<file path="src/rtl/reg_value_entry_pkg.sv">
// rtl/reg_value_entry_pkg.sv - shared encodings, widths and helpers for the operator value-entry path
package reg_value_entry_pkg;

    typedef enum logic [1:0] {
        ST_IDLE  = 2'd0,
        ST_ENTRY = 2'd1,
        ST_WRITE = 2'd2
    } state_e;

    localparam logic [3:0] DIGIT_MAX = 4'd9;
    localparam logic [4:0] REG_ZERO  = 5'd0;
    localparam int         MAG_W     = 10;
    localparam int         CNT_W     = 2;
    localparam int         DATA_W    = 32;

    // Zero-extend before negating so -0 comes out as 0 and small magnitudes
    // become proper 32-bit two's-complement words.
    function automatic logic [DATA_W-1:0] signed_word(input logic neg,
                                                      input logic [MAG_W-1:0] mag);
        logic [DATA_W-1:0] ext;
        ext = {{(DATA_W-MAG_W){1'b0}}, mag};
        return neg ? (~ext + {{(DATA_W-1){1'b0}}, 1'b1}) : ext;
    endfunction

endpackage

</file>
<file path="src/rtl/reg_value_entry_key_debounce.sv">
// rtl/reg_value_entry_key_debounce.sv - key synchronizer, optional debounce and rising-edge pulse
//
// Purpose: turns one raw active-high push-button into a single one-cycle pulse
//          per press. Optional stable-high counter when DEBOUNCE_EN is defined.
// Ports:
//   clk      system clock
//   rst      synchronous reset, active-low
//   key_i    raw button level
//   pulse_o  one-cycle pulse on each accepted press
// Macro: DEBOUNCE_EN (parameter DEBOUNCE_CYCLES exists only when defined)
module key_debounce
`ifdef DEBOUNCE_EN
#(
    parameter int DEBOUNCE_CYCLES = 250000
)
`endif
(
    input  logic clk,
    input  logic rst,
    input  logic key_i,
    output logic pulse_o
);

    logic sync1_q;
    logic sync2_q;
    logic prev_q;
    logic pulse_q;
    logic level;

`ifdef DEBOUNCE_EN
    localparam int CW = $clog2(DEBOUNCE_CYCLES + 1);

    logic [CW-1:0] cnt_q;
    logic          stable_q;

    // Level rises on the DEBOUNCE_CYCLES-th consecutive high sample and
    // drops on the first low sample.
    always_ff @(posedge clk) begin
        if (!rst) begin
            cnt_q    <= '0;
            stable_q <= 1'b0;
        end else if (!sync2_q) begin
            cnt_q    <= '0;
            stable_q <= 1'b0;
        end else if (cnt_q == CW'(DEBOUNCE_CYCLES - 1)) begin
            stable_q <= 1'b1;
        end else begin
            cnt_q <= cnt_q + CW'(1);
        end
    end

    assign level = stable_q;
`else
    assign level = sync2_q;
`endif

    always_ff @(posedge clk) begin
        if (!rst) begin
            sync1_q <= 1'b0;
            sync2_q <= 1'b0;
            prev_q  <= 1'b0;
            pulse_q <= 1'b0;
        end else begin
            sync1_q <= key_i;
            sync2_q <= sync1_q;
            prev_q  <= level;
            pulse_q <= level & ~prev_q;
        end
    end

    assign pulse_o = pulse_q;

endmodule

</file>
<file path="src/rtl/reg_value_entry.sv">
// rtl/reg_value_entry.sv - builds a signed decimal value from BCD digits and issues one register write
//
// Purpose: operator-input path of the debug display. Digits accumulate into a
//          magnitude, a sign key toggles polarity, commit issues (rd, value)
//          to the register file through a valid/ready handshake.
// Ports:
//   clk, rst                          clock, synchronous active-low reset
//   digit_in[3:0], rd_in[4:0]         switch inputs
//   key_digit, key_sign, key_commit   raw active-high buttons
//   wr_valid, wr_ready                write handshake
//   wr_rd[4:0], wr_val[31:0]          write destination and two's-complement data
//   entry_mag[9:0], entry_neg         current entry for display echo
//   entry_cnt[1:0]                    digits accepted so far
//   err                               sticky error
// Macro: DEBOUNCE_EN enables per-key debounce counters (DEBOUNCE_CYCLES)
module reg_value_entry
    import reg_value_entry_pkg::*;
#(
    parameter int MAX_DIGITS = 3
`ifdef DEBOUNCE_EN
    ,
    parameter int DEBOUNCE_CYCLES = 250000
`endif
)
(
    input  logic        clk,
    input  logic        rst,
    input  logic [3:0]  digit_in,
    input  logic [4:0]  rd_in,
    input  logic        key_digit,
    input  logic        key_sign,
    input  logic        key_commit,
    output logic        wr_valid,
    input  logic        wr_ready,
    output logic [4:0]  wr_rd,
    output logic [31:0] wr_val,
    output logic [9:0]  entry_mag,
    output logic        entry_neg,
    output logic [1:0]  entry_cnt,
    output logic        err
);

    logic [2:0] keys;
    logic [2:0] key_pulse;

    // bit 0 digit, bit 1 sign, bit 2 commit
    assign keys = {key_commit, key_sign, key_digit};

    for (genvar g = 0; g < 3; g++) begin : g_key
`ifdef DEBOUNCE_EN
        key_debounce #(.DEBOUNCE_CYCLES(DEBOUNCE_CYCLES)) u_key (
            .clk     (clk),
            .rst     (rst),
            .key_i   (keys[g]),
            .pulse_o (key_pulse[g])
        );
`else
        key_debounce u_key (
            .clk     (clk),
            .rst     (rst),
            .key_i   (keys[g]),
            .pulse_o (key_pulse[g])
        );
`endif
    end

    state_e             state_q, state_d;
    logic [MAG_W-1:0]   mag_q, mag_d;
    logic               neg_q, neg_d;
    logic [CNT_W-1:0]   cnt_q, cnt_d;
    logic               err_q, err_d;
    logic [4:0]         wr_rd_q, wr_rd_d;
    logic [DATA_W-1:0]  wr_val_q, wr_val_d;

    logic commit_p;
    logic digit_p;
    logic sign_p;
    logic digit_ok;

    always_comb begin
        state_d  = state_q;
        mag_d    = mag_q;
        neg_d    = neg_q;
        cnt_d    = cnt_q;
        err_d    = err_q;
        wr_rd_d  = wr_rd_q;
        wr_val_d = wr_val_q;

        // Same-cycle priority: commit over digit over sign.
        commit_p = key_pulse[2];
        digit_p  = key_pulse[0] & ~key_pulse[2];
        sign_p   = key_pulse[1] & ~key_pulse[2] & ~key_pulse[0];
        digit_ok = (digit_in <= DIGIT_MAX);

        unique case (state_q)
            ST_IDLE, ST_ENTRY: begin
                if (commit_p) begin
                    if (rd_in == REG_ZERO) begin
                        err_d   = 1'b1;
                        mag_d   = '0;
                        neg_d   = 1'b0;
                        cnt_d   = '0;
                        state_d = ST_IDLE;
                    end else begin
                        wr_rd_d  = rd_in;
                        wr_val_d = signed_word(neg_q, mag_q);
                        state_d  = ST_WRITE;
                    end
                end else if (digit_p) begin
                    if (!digit_ok) begin
                        err_d = 1'b1;
                    end else if (state_q == ST_IDLE) begin
                        mag_d   = MAG_W'(digit_in);
                        cnt_d   = CNT_W'(1);
                        err_d   = 1'b0;
                        state_d = ST_ENTRY;
                    end else if (cnt_q >= CNT_W'(MAX_DIGITS)) begin
                        err_d = 1'b1;
                    end else begin
                        mag_d = mag_q * MAG_W'(10) + MAG_W'(digit_in);
                        cnt_d = cnt_q + CNT_W'(1);
                    end
                end else if (sign_p) begin
                    neg_d = ~neg_q;
                end
            end
            ST_WRITE: begin
                if (wr_ready) begin
                    mag_d   = '0;
                    neg_d   = 1'b0;
                    cnt_d   = '0;
                    state_d = ST_IDLE;
                end
            end
            default: state_d = ST_IDLE;
        endcase
    end

    always_ff @(posedge clk) begin
        if (!rst) begin
            state_q  <= ST_IDLE;
            mag_q    <= '0;
            neg_q    <= 1'b0;
            cnt_q    <= '0;
            err_q    <= 1'b0;
            wr_rd_q  <= '0;
            wr_val_q <= '0;
        end else begin
            state_q  <= state_d;
            mag_q    <= mag_d;
            neg_q    <= neg_d;
            cnt_q    <= cnt_d;
            err_q    <= err_d;
            wr_rd_q  <= wr_rd_d;
            wr_val_q <= wr_val_d;
        end
    end

    assign wr_valid  = (state_q == ST_WRITE);
    assign wr_rd     = wr_rd_q;
    assign wr_val    = wr_val_q;
    assign entry_mag = mag_q;
    assign entry_neg = neg_q;
    assign entry_cnt = cnt_q;
    assign err       = err_q;

endmodule

</file>
<file path="config.mk">
export PLATFORM = asap7
export DESIGN_NAME = reg_value_entry
export DESIGN_NICKNAME = d
export VERILOG_FILES = /design/src/rtl/reg_value_entry_pkg.sv /design/src/rtl/reg_value_entry_key_debounce.sv /design/src/rtl/reg_value_entry.sv
export SDC_FILE = /design/constraint.sdc
export NUM_CORES = 1
export LEC_CHECK = 0
export BUFFER_PORTS_ARGS = -buffer_cell BUFx2_ASAP7_75t_R
export CORE_MARGIN = 1
export CORE_UTILIZATION = 50
export CORNER = WC
export CTS_CLUSTER_SIZE = 24
export DETAILED_ROUTE_END_ITERATION = 8
export PLACE_DENSITY = 0.89
export SETUP_SLACK_MARGIN = 10.0
export SYNTH_ARGS = -nofsm -noshare
export SYNTH_HDL_FRONTEND = slang
export SYNTH_HIERARCHICAL = 1
export SYNTH_MINIMUM_KEEP_SIZE = 0
export SYNTH_SLANG_ARGS = --single-unit
</file>
<file path="constraint.sdc">
# times in ps, capacitances in fF
create_clock -name clk -period 545 [get_ports clk]
set_input_delay 27.25 -clock clk [delete_from_list [all_inputs] [get_ports clk]]
set_output_delay 27.25 -clock clk [all_outputs]
set_load 3 [all_outputs]
</file>
==> qor.csv, run 1 <==
metric,value,unit
diodes,0,
synth_seq_area_share,0.3076,
core_area,80.83,um^2
grt_pass1_vias,2820,
fp-row-count,33,
p_total,147.2,uW
syn-cell-area,41.71,um^2
synth-seq-cells,44,
cts_buffers,5,
cp_max_fo,4,
chipHeight,11.13,um
r2r-start,entry_mag[3]$_SDFFE_PN0P_,
drv_slew,0,
vias,3007,
synth_ff_type,DFFHQNx1,
outcome,"finished, final reports clean",
holdPathStages,3,
cts_tree,built,
finalNonFillerCells,462,
gp_congestion,0.5288,
synth_nets,370,
n_fill_cell,408,
clock_latency,83,ps
htreeDepth,2,
r2r_slack,22,ps
cp-endpoint,entry_mag[9]$_SDFFE_PN0P_,
yosys_warnings,35,
final_antenna_net_count,0,
hold_violations,0,
final_common_cell,BUFx2,
multi_input_area,22.05,um^2
synth_top_area_frac,0.3076,
path_class,flip-flop to flip-flop,
place.detailed.hpwl,614.9,um
mostFrequentLayoutCells,"BUFx2, DFFHQNx1, INVx1",
tightest_slew,194.4,ps
avgViaCountPerCell,6.509,
grt_pass1_wl,1.295,mm
hold_ws,11.15,ps
pwr_density_cell,3147,nW/um^2
die_w,11.13,um
register_area,12.83,um^2
crit_required,606,ps
cts_buffer_depth,2,
end_kind,flip-flop,
drt_iter0_markers,47,
clock-sinks,44,
synth.area.top_cells,"DFFHQNx1, BUFx2, AO21x1",
drive_above_1_share,0.5227,
cp-start-kind,flip-flop,
drv_cap,0,
synth.avg_cell_area,0.1188,um^2
yosysUniqueCellTypes,37,
max_slew_margin,0.3926,
cp-startpoint,entry_mag[3]$_SDFFE_PN0P_,
dr.pass1.iters,2,
drt_wl_total,800,um
skew,7.781,ps
grt_usage,0.07890,
start_util,0.5160,
placed_cells,435,
cts.clk_slew.worst_paths,63,ps
vdd_drop_max,1.103,mV
io_pins,67,
syn2layout_area_growth,12.16,%
overflow,0,
setup_viol,0,
die_area,123.9,um^2
synth_area_leader_cell,DFFHQNx1,
synthCells,351,
root_buffer,BUFx2,
rsz0062_at_grt,no,
drc,0,
fin_crit_sh,0.9604,
grt_max_degree,31,
portBuffers,66,
cp.arrival,585,ps
cts_resized,0,
post-route-min-period,523.4,ps
reg2regPathDepth,9,
min_path_type,input pin to flip-flop,
p_leak,690.5,nW
r2r-end,entry_mag[9]$_SDFFE_PN0P_,
routedWlPerCell,1.732,um
fmaxAchievable,1910,MHz
num-nets-final,414,
async_reset_ff_frac,0,
hold_start,rd_in[0],
## cell type report
| class | instances | share of cell area |
|---|---|---|
| Sequential cell | 44 | 0.2742 |
| Multi-Input combinational cell | 198 | 0.4712 |
| Clock inverter | 1 | 0.001558 |
| Tap cell | 66 | 0.04113 |
| Timing Repair Buffer | 95 | 0.1486 |
| Inverter | 51 | 0.05048 |
| Clock buffer | 7 | 0.01278 |
## report_power, final
group          total, mW  switching [mW]  internal, mW  leakage (nW)
Sequential        0.0797         0.00164        0.0779           115
Clock             0.0374          0.0242        0.0132          9.55
Combinational     0.0302          0.0154        0.0142           566
Total              0.147          0.0412         0.105           690
## per-layer routing
metal	routed length (um)	up-vias	global-route usage
M1	-	1211	-
M2	290	1579	0.1781
M3	388	190	0.1596
M4	103	27	0.02972
M5	17	0	0.01493
M6	0	0	0
M7	0	-	0
## timing repair
item	4_1_cts	5_1_grt
hold endpoints to repair	9	0
hold buffers	13	0
gates cloned	0	0
endpoints found under the setup margin	2	1
setup buffers	2	4
pin swaps	1	1
## state kept, by name, indices dropped and copies added (netlist names), 2 cells and up
register             count
wr_val                  11
g_key.u_key/sync1_q      3
g_key.u_key/level        3
g_key.u_key/pulse_o      3
entry_mag               10
state_q                  2
g_key.u_key/prev_q       3
entry_cnt                2
wr_rd                    5
## worst min-delay path by stage
stage                                         to
2_1_floorplan  g_key[0].u_key/pulse_o$_SDFF_PN0_
3_5_place_dp   g_key[0].u_key/sync1_q$_SDFF_PN0_
5_1_grt                    wr_rd[0]$_SDFFE_PN0P_
4_1_cts                    wr_rd[0]$_SDFFE_PN0P_
6_report                   wr_rd[0]$_SDFFE_PN0P_
3_3_place_gp   g_key[0].u_key/sync1_q$_SDFF_PN0_
## worst max-delay path, stage by stage (launching register included)
cell and delay [ps]:
DFFHQNx1 111, BUFx3 44, FAx1 52, INVx1 35, MAJx2 49, XNOR2x2 50
AOI211x1 36, AND4x1 61, OA21x2 37, AO221x1 27
## kinds of logic (layout without fill, tap and decap cells)
family	Yosys count	count (layout)	share of synthesized area
xor gates and xnor gates	20	20	0.07725
DFF	44	44	0.3076
adders and majority gates	6	6	0.02587
buffers and inverters	109	154	0.1671
and+or+nand+nor	86	86	0.1975
AOI/OAI and AO/OA	86	86	0.2247
## synthesized netlist by cell type (all sizes together), types with 3 or more instances
master and n:
OR5 3, XNOR2 17, NOR2 9, NAND2 7, OA211 21, AND4 6
AO32 3, FA 4, XOR2 3, AOI21 3, AND2 25, INV 51
AO21 31, NAND3 3, OR3 3, AND3 18, OR2 4, DFFHQN 44
OAI21 4, OR4 6, BUF 58, OA21 16
## per-stage QoR
stage | setup WS, ps | TNS (ps) | area, um^2 | util
floorplan | -7.497 | -7.497 | 41.84 | -
detailed placement | 8.030 | 0 | 44.70 | 0.5530
global placement | 22.97 | 0 | 44.70 | 0.5530
finish | 21.57 | 0 | 46.79 | 0.5788
CTS | 16.14 | 0 | 46.48 | 0.5750
global route | 9.206 | 0 | 46.79 | 0.5788
(Power assumes the default switching activity.)
==> run 2: changes to the inputs <==
--- a/config.mk
+++ b/config.mk
@@ -11,7 +11,7 @@
 export CORNER = WC
 export CTS_CLUSTER_SIZE = 24
 export DETAILED_ROUTE_END_ITERATION = 8
-export PLACE_DENSITY = 0.89
+export PLACE_DENSITY = 0.76
 export SETUP_SLACK_MARGIN = 10.0
 export SYNTH_ARGS = -nofsm -noshare
 export SYNTH_HDL_FRONTEND = slang
==> qor.csv, run 2 (synthesis gave the netlist of run 1 again) <==
metric,value,unit
outcome,"finished, final reports clean",
die_area,123.9,um^2
final_antenna_net_count,0,
vdd_drop_max,1.033,mV
cp.arrival,578,ps
gp_congestion,0.5423,
grt_usage,0.07966,
finalNonFillerCells,458,
skew,7.237,ps
rsz0062_at_grt,no,
die_w,11.13,um
post-place-ws,16.79,ps
crit_required,605,ps
vias,3087,
grt_pass1_wl,1.299,mm
mostFrequentLayoutCells,"BUFx2, DFFHQNx1, INVx1",
grt_pass1_vias,2851,
min_path_type,input pin to flip-flop,
crit_top_cell,AO221x1,
final_common_cell,BUFx2,
drt_iter0_markers,109,
end_kind,flip-flop,
drv_cap,0,
htreeDepth,2,
largest_reg_flops,11,
cts_buffer_depth,2,
tightest_slew,215.8,ps
clock-sinks,44,
num-nets-final,411,
routedWlPerCell,1.773,um
fin_crit_sh,0.9502,
overflow,0,
drv_slew,0,
pwr_density_cell,3184,nW/um^2
grt_max_degree,46,
fp-row-count,33,
io_pins,67,
chipHeight,11.13,um
fmaxAchievable,1931,MHz
placed_cells,435,
cp_max_fo,9,
crit_chain,BUFx2 > OA21x2 > OR4x1 > AND2x2 > AO221x1 > NAND2x1 > AND4x1 > AO221x1,
cp-start-kind,flip-flop,
cts.clk_slew.worst_paths,60,ps
max_slew_margin,0.3256,
core_area,80.83,um^2
portBuffers,66,
cts_buffers,5,
p_leak,686.7,nW
setup_slack,27.16,ps
drc,0,
syn2layout_area_growth,11.71,%
path_class,flip-flop to flip-flop,
slowest_delay,117,ps
diodes,0,
fin_util,0.5765,
setup_viol,0,
slowest_stage,DFFHQNx1,
place.detailed.hpwl,603.1,um
cts_tree,built,
drive_above_1_share,0.5179,
avgViaCountPerCell,6.740,
root_buffer,BUFx2,
dr.pass1.iters,4,
drt_wl_total,812,um
hold_violations,0,
start_util,0.5160,
post-route-min-period,517.8,ps
cts_resized,0,
clock_latency,82,ps
==> run 2: report_power, final <==
part	total [mW]	switching (mW)	internal (mW)
sequential	0.0793	0.00133	0.0779
combinational	0.0307	0.0159	0.0143
clock	0.0383	0.0235	0.0148
total	0.148	0.0407	0.107
==> run 2: stage by stage <==
stage               hold WS, ps  instance area [um^2]  power (mW)  TNS [ps]
finish                    13.01                 46.60      0.1484         0
global route              6.342                 46.60      0.1522         0
CTS                       12.41                 46.45      0.1481         0
detailed placement        62.88                 44.70      0.1114         0
global placement          62.70                 44.70      0.1112         0
floorplan                 34.32                 41.84      0.1073    -7.497
==> run 2: area by class of cell <==
cell class | count | area (um^2)
Clock buffer | 7 | 0.6415
Tap cell | 66 | 1.925
Timing Repair Buffer | 92 | 6.794
Sequential cell | 44 | 12.83
Fill cell | 476 | 34.23
Inverter | 51 | 2.362
Multi-Input combinational cell | 198 | 22.05
==> run 2: repair_timing <==
action,in CTS,in global routing
hold buffers,13,0
setup buffers,2,1
pin swaps,1,1
endpoints found under the hold margin,9,0
endpoints found under the setup margin,2,1
==> run 2: worst max-delay path, delay by kind of cell (launching register included) <==
family | cells | cell delay, ps
and+or+nand+nor | 4 | 172
buffers and inverters | 1 | 66
DFF | 1 | 117
AOI/OAI and AO/OA | 3 | 139
==> run 2: final timing paths <==
path | depth (start not counted) | endpoint | slack (ps) | start
setup / recovery | 8 | entry_mag[9]$_SDFFE_PN0P_ | 27 | entry_mag[1]$_SDFFE_PN0P_
hold / removal | 3 | wr_rd[4]$_SDFFE_PN0P_ | 13 | rd_in[4]
setup reg to reg | 8 | entry_mag[9]$_SDFFE_PN0P_ | 27 | entry_mag[1]$_SDFFE_PN0P_
hold reg to reg | 1 | g_key[0].u_key/pulse_o$_SDFF_PN0_ | 79 | g_key[0].u_key/prev_q$_SDFF_PN0_
==> run 2: routing by layer <==
metal  up-vias  track usage  wire, um
M1        1201            -         -
M2        1653       0.1797       297
M3         207       0.1608       393
M4          26      0.02351       100
M5           0      0.02171        20
M6           0            0         0
M7           -            0         0
==> run 3: changes to the inputs <==
--- a/config.mk
+++ b/config.mk
@@ -9,6 +9,7 @@
 export CORE_MARGIN = 1
 export CORE_UTILIZATION = 50
 export CORNER = WC
+export CTS_BUF_LIST = BUFx4_ASAP7_75t_R
 export CTS_CLUSTER_SIZE = 24
 export DETAILED_ROUTE_END_ITERATION = 8
 export PLACE_DENSITY = 0.76
==> qor.csv, run 3 (synthesis gave the netlist of run 1 again) <==
metric,value,unit
multi_input_area,22.05,um^2
syn2layout_area_growth,11.26,%
cts_buffer_depth,2,
path_class,flip-flop to flip-flop,
mostFrequentLayoutCells,"BUFx2, DFFHQNx1, INVx1",
cp_max_fo,10,
io_pins,67,
r2r-end,entry_mag[9]$_SDFFE_PN0P_,
clock_latency,82,ps
fp-row-count,33,
switchingPower,40.51,uW
die_w,11.13,um
root_buffer,BUFx4,
min_path_type,input pin to flip-flop,
cts.clk_slew.worst_paths,37,ps
p_int,108.1,uW
post-route-min-period,515.5,ps
htreeDepth,2,
r2r-start,entry_mag[3]$_SDFFE_PN0P_,
grt_pass1_vias,2812,
crit_chain,BUFx2 > XNOR2x2 > OR4x1 > AND2x4 > NAND3x1 > AND4x1 > OA21x2 > AO221x1,
vdd_drop_max,1.172,mV
cp-start-kind,flip-flop,
stdcell_area,46.41,um^2
gp_congestion,0.5423,
final_antenna_net_count,0,
routedWlPerCell,1.752,um
setup_viol,0,
cp-startpoint,entry_mag[3]$_SDFFE_PN0P_,
seq_power_share,0.533,
dpl-instance-area,44.70,um^2
drv_cap,0,
largest_reg_flops,11,
drt_wl_total,799,um
post-place-ws,16.79,ps
core_area,80.83,um^2
crit_required,606,ps
cp.arrival,577,ps
avgViaCountPerCell,6.645,
p_sw_frac,0.2714,
overflow,0,
register_area,12.83,um^2
tightest_slew,216.8,ps
grt_max_degree,46,
outcome,"finished, final reports clean",
start_util,0.5160,
p_leak,682.2,nW
comb_power_share,0.204,
vias,3030,
fin_crit_sh,0.9459,
skew,4.935,ps
portBuffers,66,
crit_family,simple AND/OR/NAND/NOR gates,
slowest_delay,112,ps
n_fill_cell,472,
clock-sinks,44,
diodes,0,
m4_length,96,um
cp_num_cells,8,
final_common_cell,BUFx2,
grt_pass1_wl,1.283,mm
fmaxAchievable,1940,MHz
drt_iter0_markers,96,
cts_tree,built,
die_area,123.9,um^2
drive_above_1_share,0.5154,
chipHeight,11.13,um
grt_usage,0.07903,
cts_buffers,5,
rsz0062_at_grt,no,
hold_ws,6.374,ps
hold_violations,0,
finalNonFillerCells,456,
worst-path-buf-inv,1,
dr.pass1.iters,4,
num-nets-final,409,
drc,0,
max_slew_margin,0.3226,
m2_length,302,um
drv_slew,0,
slowest_stage,DFFHQNx1,
routed-wl-m3,379,um
setup_slack,29.51,ps
place.detailed.hpwl,603.1,um
r2r_slack,30,ps
placed_cells,435,
reg2regPathDepth,8,
cp-endpoint,entry_mag[9]$_SDFFE_PN0P_,
p_clk_frac,0.263,
end_kind,flip-flop,
pwr_density_cell,3216,nW/um^2
-- run 3: cell types whose count changed in the layout (fill, tap and decap cells not counted), sizes merged --
cell / change
BUF: -3
INV: +1
-- run 3: cell type report --
type | count | share of cell area
Clock inverter | 1 | 0.001257
Multi-Input combinational cell | 198 | 0.4750
Sequential cell | 44 | 0.2765
Clock buffer | 6 | 0.01320
Timing Repair Buffer | 90 | 0.1417
Tap cell | 66 | 0.04147
Inverter | 51 | 0.05090
-- run 3: layer usage --
layer  global-route usage  part of all wire  vias up
M1                      -                 -     1199
M2                 0.1782              0.38     1603
M3                 0.1578              0.47      204
M4                0.02743              0.12       24
M5                0.01967             0.025        0
M6                      0                 0        0
M7                      0                 0        -
-- run 3: worst min path at each step --
stage               cells after the start     start                           endpoint  slack [ps]
floorplan                               1       rst  g_key[0].u_key/pulse_o$_SDFF_PN0_          34
global placement                        2  key_sign  g_key[1].u_key/sync1_q$_SDFF_PN0_          63
global route                            4  wr_ready            state_q[1]$_SDFFE_PN0P_           5
CTS                                     4  wr_ready            state_q[1]$_SDFFE_PN0P_           5
detailed placement                      2  key_sign  g_key[1].u_key/sync1_q$_SDFF_PN0_          63
finish                                  4  wr_ready            state_q[1]$_SDFFE_PN0P_           6
-- run 3: worst reg2reg max path, stage by stage, from the launching register on --
cell and delay (ps):
DFFHQNx1 112, BUFx2 72, XNOR2x2 71, OR4x1 60, AND2x4 35, NAND3x1 26, AND4x1 56, OA21x2 36
AO221x1 27
-- run 3: per-stage QoR --
| step | util | TNS (ps) | total power [mW] |
|---|---|---|---|
| detailed placement | 0.5530 | 0 | 0.1114 |
| finish | 0.5741 | 0 | 0.1493 |
| global route | 0.5741 | 0 | 0.1530 |
| CTS | 0.5722 | 0 | 0.1490 |
| floorplan | - | -7.497 | 0.1073 |
| global placement | 0.5530 | 0 | 0.1112 |
-- run 3: repair_timing --
action,4_1_cts,5_1_grt
resized for setup,0,0
hold buffers,12,0
setup endpoints to repair,0,3
hold endpoints to repair,9,0
setup buffers,0,2
-- run 3: power groups by stage --
| stage | logic (mW) | registers [mW] | clock network [mW] |
|---|---|---|---|
| 2_1_floorplan | 0.0249 | 0.0824 | 0 |
| 3_3_place_gp | 0.0286 | 0.0825 | 0 |
| 3_5_place_dp | 0.0289 | 0.0826 | 0 |
| 4_1_cts | 0.0301 | 0.0795 | 0.0394 |
| 5_1_grt | 0.0318 | 0.0796 | 0.0417 |
| 6_report | 0.0304 | 0.0795 | 0.0393 |
